File: src/rtl/distributor.sv
// -----------------------------------------------------------------------------
// distributor
//
// Single-input, N-output word distributor. Words arrive on one req/ack channel,
// are buffered in a small FIFO, and are steered to the output selected by the
// destination field in the word's top SELW bits. Words addressed to an output
// that does not exist are discarded and counted.
//
// Ports:
//   clk         in   1     rising-edge clock
//   reset       in   1     synchronous, active-high reset
//   req_in      in   1     input word valid
//   ack_in      out  1     distributor can accept a word (FIFO not full)
//   data_in     in   DW    input word
//   reqs_out    out  N     one-hot output request (registered)
//   acks_out    in   N     per-output acknowledge
//   data_out    out  DW    word being offered, shared by all outputs
//   selected    out  SELW  index of output currently or last driven
//   drop_count  out  8     saturating count of discarded words
// -----------------------------------------------------------------------------
module distributor #(
    parameter int N     = 5,
    parameter int DW    = 8,
    parameter int SELW  = 3,
    parameter int DEPTH = 2
) (
    input  logic            clk,
    input  logic            reset,
    input  logic            req_in,
    output logic            ack_in,
    input  logic [DW-1:0]   data_in,
    output logic [N-1:0]    reqs_out,
    input  logic [N-1:0]    acks_out,
    output logic [DW-1:0]   data_out,
    output logic [SELW-1:0] selected,
    output logic [7:0]      drop_count
);

    localparam int AW = (DEPTH > 1) ? $clog2(DEPTH) : 1;
    localparam logic [AW:0]   CNT_FULL = (AW+1)'(DEPTH);
    localparam logic [SELW:0] N_EXT    = (SELW+1)'(N);

    typedef enum logic {
        IDLE,
        SEND
    } state_e;

    // ------------------------------------------------------------------
    // Input FIFO
    // ------------------------------------------------------------------
    logic [DW-1:0] mem_q [DEPTH];
    logic [AW-1:0] wptr_q, wptr_d;
    logic [AW-1:0] rptr_q, rptr_d;
    logic [AW:0]   count_q, count_d;

    logic          fifo_full;
    logic          fifo_empty;
    logic          push;
    logic          pop;

    assign fifo_full  = (count_q == CNT_FULL);
    assign fifo_empty = (count_q == '0);

    // Full blocks the push even if a pop frees a slot on the same edge;
    // reset also closes the input so nothing lands in a FIFO being cleared.
    assign ack_in = !fifo_full && !reset;
    assign push   = req_in && ack_in;

    // NOTE: storage is not reset; an entry is only ever read while count
    // says it holds a word, so clearing pointers and count is sufficient.
    // NOTE: sequential state is always assigned with <= so every register
    // samples the pre-edge values regardless of block ordering.
    always_ff @(posedge clk) begin
        if (push) begin
            mem_q[wptr_q] <= data_in;
        end
    end

    // Pointers are AW bits wide and DEPTH is a power of two, so the
    // increment wraps modulo DEPTH on its own.
    always_comb begin
        wptr_d  = push ? wptr_q + 1'b1 : wptr_q;
        rptr_d  = pop  ? rptr_q + 1'b1 : rptr_q;
        count_d = count_q;
        if (push && !pop) begin
            count_d = count_q + 1'b1;
        end else if (!push && pop) begin
            count_d = count_q - 1'b1;
        end
    end

    always_ff @(posedge clk) begin
        if (reset) begin
            wptr_q  <= '0;
            rptr_q  <= '0;
            count_q <= '0;
        end else begin
            wptr_q  <= wptr_d;
            rptr_q  <= rptr_d;
            count_q <= count_d;
        end
    end

    // ------------------------------------------------------------------
    // Head decode
    // ------------------------------------------------------------------
    logic [DW-1:0]   head;
    logic [SELW-1:0] head_dest;
    logic            head_ok;

    assign head      = mem_q[rptr_q];
    assign head_dest = head[DW-1 -: SELW];
    assign head_ok   = !fifo_empty && ({1'b0, head_dest} < N_EXT);

    // ------------------------------------------------------------------
    // Output FSM
    // ------------------------------------------------------------------
    state_e          state_q, state_d;
    logic [N-1:0]    reqs_q, reqs_d;
    logic [DW-1:0]   data_q, data_d;
    logic [SELW-1:0] sel_q, sel_d;
    logic [7:0]      drop_q, drop_d;

    logic            ack_sel;
    logic            load;
    logic            drop;
    logic            clear;

    // reqs_q is one-hot on the selected output while sending, so masking
    // with it picks that output's ack and ignores every other one.
    assign ack_sel = |(acks_out & reqs_q);

    always_ff @(posedge clk) begin
        if (reset) begin
            state_q <= IDLE;
        end else begin
            state_q <= state_d;
        end
    end

    // NOTE: every variable driven here gets a default first, so no path
    // leaves it unassigned and no latch is inferred.
    always_comb begin
        state_d = state_q;
        unique case (state_q)
            IDLE: begin
                if (head_ok) begin
                    state_d = SEND;
                end
            end
            SEND: begin
                if (ack_sel && !head_ok) begin
                    state_d = IDLE;
                end
            end
            default: state_d = IDLE;
        endcase
    end

    always_comb begin
        pop   = 1'b0;
        load  = 1'b0;
        drop  = 1'b0;
        clear = 1'b0;
        unique case (state_q)
            IDLE: begin
                if (!fifo_empty) begin
                    pop  = 1'b1;
                    load = head_ok;
                    drop = !head_ok;
                end
            end
            SEND: begin
                if (ack_sel) begin
                    // A valid head is chained in with no idle cycle; an
                    // invalid one is left for IDLE to drop.
                    pop   = head_ok;
                    load  = head_ok;
                    clear = !head_ok;
                end
            end
            default: ;
        endcase

        reqs_d = reqs_q;
        data_d = data_q;
        sel_d  = sel_q;
        if (load) begin
            reqs_d = N'(1) << head_dest;
            data_d = head;
            sel_d  = head_dest;
        end else if (clear) begin
            reqs_d = '0;
        end

        drop_d = drop_q;
        if (drop && (drop_q != 8'hFF)) begin
            drop_d = drop_q + 8'd1;
        end
    end

    always_ff @(posedge clk) begin
        if (reset) begin
            reqs_q <= '0;
            data_q <= '0;
            sel_q  <= '0;
            drop_q <= '0;
        end else begin
            reqs_q <= reqs_d;
            data_q <= data_d;
            sel_q  <= sel_d;
            drop_q <= drop_d;
        end
    end

    assign reqs_out   = reqs_q;
    assign data_out   = data_q;
    assign selected   = sel_q;
    assign drop_count = drop_q;

endmodule

File: config.mk
export PLATFORM = asap7
export DESIGN_NAME = distributor
export DESIGN_NICKNAME = d
export VERILOG_FILES = /design/src/rtl/distributor.sv
export SDC_FILE = /design/constraint.sdc
export NUM_CORES = 1
export LEC_CHECK = 0
export BUFFER_PORTS_ARGS = -buffer_cell BUFx3_ASAP7_75t_R
export CORE_ASPECT_RATIO = 0.8
export CORE_MARGIN = 1.5
export CORE_UTILIZATION = 50
export CORNER = WC
export CTS_CLUSTER_SIZE = 24
export DETAILED_ROUTE_END_ITERATION = 8
export PLACE_DENSITY = 0.85
export SYNTH_ARGS = -nofsm -noshare
export SYNTH_HDL_FRONTEND = slang
export SYNTH_SLANG_ARGS = --single-unit
export TNS_END_PERCENT = 30
File: constraint.sdc
# times in ps, capacitances in fF
create_clock -name clk -period 870 [get_ports clk]
set_clock_uncertainty 15 [all_clocks]
set_input_delay 43.5 -clock clk [delete_from_list [all_inputs] [get_ports clk]]
set_output_delay 43.5 -clock clk [all_outputs]
set_load 1 [all_outputs]
======== Yosys cells after proc, flatten, opt, wreduce, memory -nomap -nowiden ========
Memories as Yosys holds them, arrays and structs flattened. A register that Yosys moved wholly into a read port is not among the register bits.
Cells that the tools add are included.
Widths: inputs -> output; s select.
word-level totals
  register bits after elaboration ......... 29
  RAM bits ................................ 16
  input bits .............................. 16
  output and inout bits ................... 25
  word-level logic and storage cells ...... 57
  memories kept ........................... 1
memories
  memory  words  width  rd ports  clocked after memory_dff  wr ports  line  source
  mem_q   2      8      1         1                         1         51    logic [DW-1:0] mem_q [DEPTH];
operators by class
  $add $sub $neg .......................... 5
  magnitude comparators ................... 1
  eq/ne operators ......................... 2
  shift-type cells ........................ 1
  multiplexer cells ....................... 20
  bitwise logic cells ..................... 2
  reduce and logical (&&, ||, !) cells .... 17
operators with widths
  kind                 number
  $mux 1               13
  $mux 5               2
  $add 8x1->8 const B  1
  $ne 8x8->1 const B   1
  $logic_and 1x1->1    7
  $logic_not 1->1      6
  $pmux 1 s2           3
  $and 5x5->5          1
  $reduce_or 5->1      1
  $shl 1x3->5 const A  1
  $mux 2               2
  $reduce_bool 2->1    2
  $lt 3x3->1 const B   1
  $add 1x1->1 const B  2
  $add 2x1->2 const B  1
  $eq 2x2->1 const B   1
  $logic_not 2->1      1
  $sub 2x1->2 const B  1
  $not 1->1            1

======== Logic depth before layout (Yosys ltp) ========
  depth in word-level cells ............... 8
  gate-level depth with buffers ........... 7

======== Worst setup path after synthesis ========
No wires, ideal clock.
  kind .................................... flip-flop to flip-flop
  from .................................... reg (tool-made name)
  to ...................................... reg drop_q[6] (netlist: drop_count[6])
  library setup time ...................... 7.9 ps
  data arrival time ....................... 424.2 ps
  required time ........................... 847.1 ps
  setup slack ............................. 422.9 ps
  stages on the path, launching flop included .. 8
  period minus slack after synthesis ...... 447.1 ps
  cells stage by stage .................... DFFHQNx1 -> BUFx12f -> AND2x4 -> AO21x2 -> OR3x2 -> OR4x1 -> OA211x2 -> BUFx6f
RTL lines
  item                  line  source
  end signal, assigned  212   drop_q <= drop_d;
  end, declared         122   logic [7:0] drop_q, drop_d;

==> summary.txt <==
Setup violators final = 0
Clock share of power = 0.186
Worst-Margin Slew = 165 ps
Crit path max-delay family = flip-flops
Flop pwr share = 0.450
Post-synthesis xor/xnor area fraction = 0.0158
Most numerous cell in the Yosys netlist = DFFHQNx1
Count of pins over their slew limit = 0
Power Density = 4770 nW/um^2
Post-synth top area cell = DFFHQNx1
Total routed wirelength = 526 microns
Final period util = 0.574
H-tree levels = 2
Finished Layout Cells = 339
Delay of the slowest critical-path stage = 156 ps
DR vias = 2108
# rows = 25
Clock Pin Slew Worst Setup and Hold Paths = 65 ps
Grt M3 use = 0.101
Drt via density = 6.22
Initial core utilization = 0.518
GR peak layer = M2
Worst Hold Class = in -> reg
Synth Instances = 244
Yosys reg bits = 43
# DRC = 0
Share of layout cells above drive strength 1 = 0.391
Fmax = 2000 MHz
Post-DP HPWL = 402 microns
Setup Buffers After CTS = 0
Drt wl/cell = 1.55 microns
Peak supply drop = 1.37 mV
Max-cap violations = 0
R2r setup slk = 371 ps
DIE WIDTH = 11.7 microns
Post-synthesis simple-gate area fraction = 0.246
Kind of critical path = reg -> reg
Vias in the first global route = 1998
Outcome = completed
Nets = 304
Compound-Gate Fraction of Synth Area = 0.214
First drt pass iteration count = 3
Synth-to-Final Area Change = 18.1%
Port buffer count = 40
Largest net degree at the start of global routing = 29
WP data arrival = 547 ps
Max Buffers Root-to-Sink = 2
Core Region = 58.7 sq um
CTS tree = built
Total CTS buffers = 5
Worst setup EP type = register
Switch share = 0.317
Critical path buffer and inverter count = 1
Primary FF master, synth = DFFHQNx1
Syn Area/Cell = 0.125 sq um
First-pass GRT wire length = 861 microns
# resized after CTS = 0
Number of top-level pins = 41
CTS sink cnt = 43
CP most frequent cell = OR4x1
Crit-path max FO = 12
Logic pwr share = 0.364
Synth Net Count = 260
Synth unique cells = 32
Synth top area share = 0.413
Die ar. = 117 sq um
Clock Tree Root = BUFx2
Adder-Cell Fraction of Synth Area = 0
Remaining global-route overflow = 0
Synth warn = 1
Antenna cells = 0
Total GRT Usage = 0.0561
Sequential element share of the synthesized area = 0.413
Placed instance count = 312
Largest family of logic cells by synthesized area = simple AND/OR/NAND/NOR gates
RSZ-0062 raised after global routing = false
Crit path required time = 918 ps
Post-route minimum period = 499 ps
Most instantiated cells after synthesis = DFFHQNx1, INVx1, NOR2x1
Setup Total Neg Slack = 0 ps
M2 Use GR = 0.130
Hold Fails Final Rpt = 0
Cell Chain, Critical Path = INVx2 > AO21x2 > OR4x1 > OR4x1 > AOI221x1
Top cells by area, synth = DFFHQNx1, NOR2x1, AO21x1, NAND2x1, BUFx2
CP max-delay cell = DFFHQNx1
Die Span Y = 9.97 microns
Ys async rst share = 0
Synthesized area = 30.4 sq um
GPL Wtd Cong = 0.508
Leakage power = 461 nW
Post-route ant nets = 0
Crit path launch type = register
Switch Pwr = 0.0000543 W
1st-iter DRT viols = 50
Relative slew slack = 0.484
Clock latency on the worst-skew pair = 84 ps
Grt M4 use = 0.0189
Internal Power = 0.000116 W
==> state kept, by name, indices dropped and copies added (netlist names), named ones only <==
name	flops
state_q	1
wptr_q	1
reqs_out	5
mem_q	16
drop_count	8
data_out	8
count_q	2
rptr_q	1
==> cell families after synthesis <==
logic type                count (synthesis)
DFF                                      43
AOI/OAI and AO/OA                        60
and+or+nand+nor                          83
xor gates and xnor gates                  3
buffers and inverters                    55
==> power groups by stage <==
stage / combinational, W / clock, W / sequential (W)
2_1_floorplan: 0.0000560 / 0 / 0.0000760
3_3_place_gp: 0.0000604 / 0 / 0.0000790
3_5_place_dp: 0.0000612 / 0 / 0.0000790
4_1_cts: 0.0000626 / 0.0000320 / 0.0000769
5_1_grt: 0.0000658 / 0.0000332 / 0.0000779
6_report: 0.0000623 / 0.0000319 / 0.0000770
==> what timing repair did <==
item,4_1_cts,5_1_grt
setup endpoints to repair,0,0
hold buffers,19,0
hold endpoints to repair,20,0
==> per-layer routing <==
| metal | part of all wire | routed length, microns |
|---|---|---|
| M5 | 0.046 | 24 |
| M6 | 0 | 0 |
| M2 | 0.42 | 222 |
| M3 | 0.45 | 237 |
| M7 | 0 | 0 |
| M4 | 0.080 | 42 |
==> worst reg2reg max path: cells and delay by family, from the launching register on <==
| family | cells | stage delay (ps) |
|---|---|---|
| flops | 1 | 156 |
| simple gates | 2 | 152 |
| compound gates | 2 | 89 |
| buf+inv | 1 | 71 |
==> cells in the final DEF (no fill, tap or decap), types with 2 or more instances in the layout <==
cell / n
BUFx4f: 2
DFFHQNx1: 43
BUFx3: 40
OR3x1: 4
BUFx2: 24
INVx2: 4
AO21x1: 24
AND3x1: 11
AOI221x1: 2
NOR2x1: 26
OR2x2: 8
AO32x1: 4
OA21x2: 8
OAI21x1: 6
AND2x2: 8
XNOR2x2: 3
OR4x1: 4
INVx1: 29
NAND2x1: 17
OA211x2: 10
==> worst paths after layout <==
kind,from,endpoint,depth (start not counted)
min reg2reg,drop_count[7],drop_count[7],1
max,register,drop_count[5],5
min,reset,drop_count[7],4
max reg2reg,register,drop_count[5],5
==> cell type report <==
cell class | instances | area (sq um)
inverters | 33 | 1.50
fillers | 327 | 22.8
flip-flops and latches | 43 | 12.5
clock buffers | 8 | 1.04
repair buffers | 59 | 4.88
well taps | 50 | 1.46
multi-input cells | 146 | 14.5
==> through the flow <==
step,instance area (sq um),total power [W],hold slack [ps],worst slack (ps),util
2_1_floorplan,30.4,0.000132,19.8,423,-
3_5_place_dp,33.5,0.000140,56.6,376,0.570
4_1_cts,35.9,0.000172,2.36,368,0.611
6_report,35.9,0.000171,2.63,371,0.611
3_3_place_gp,33.5,0.000139,56.5,384,0.570
5_1_grt,35.9,0.000177,0.243,352,0.611
Power figures use the tool's default switching activity.
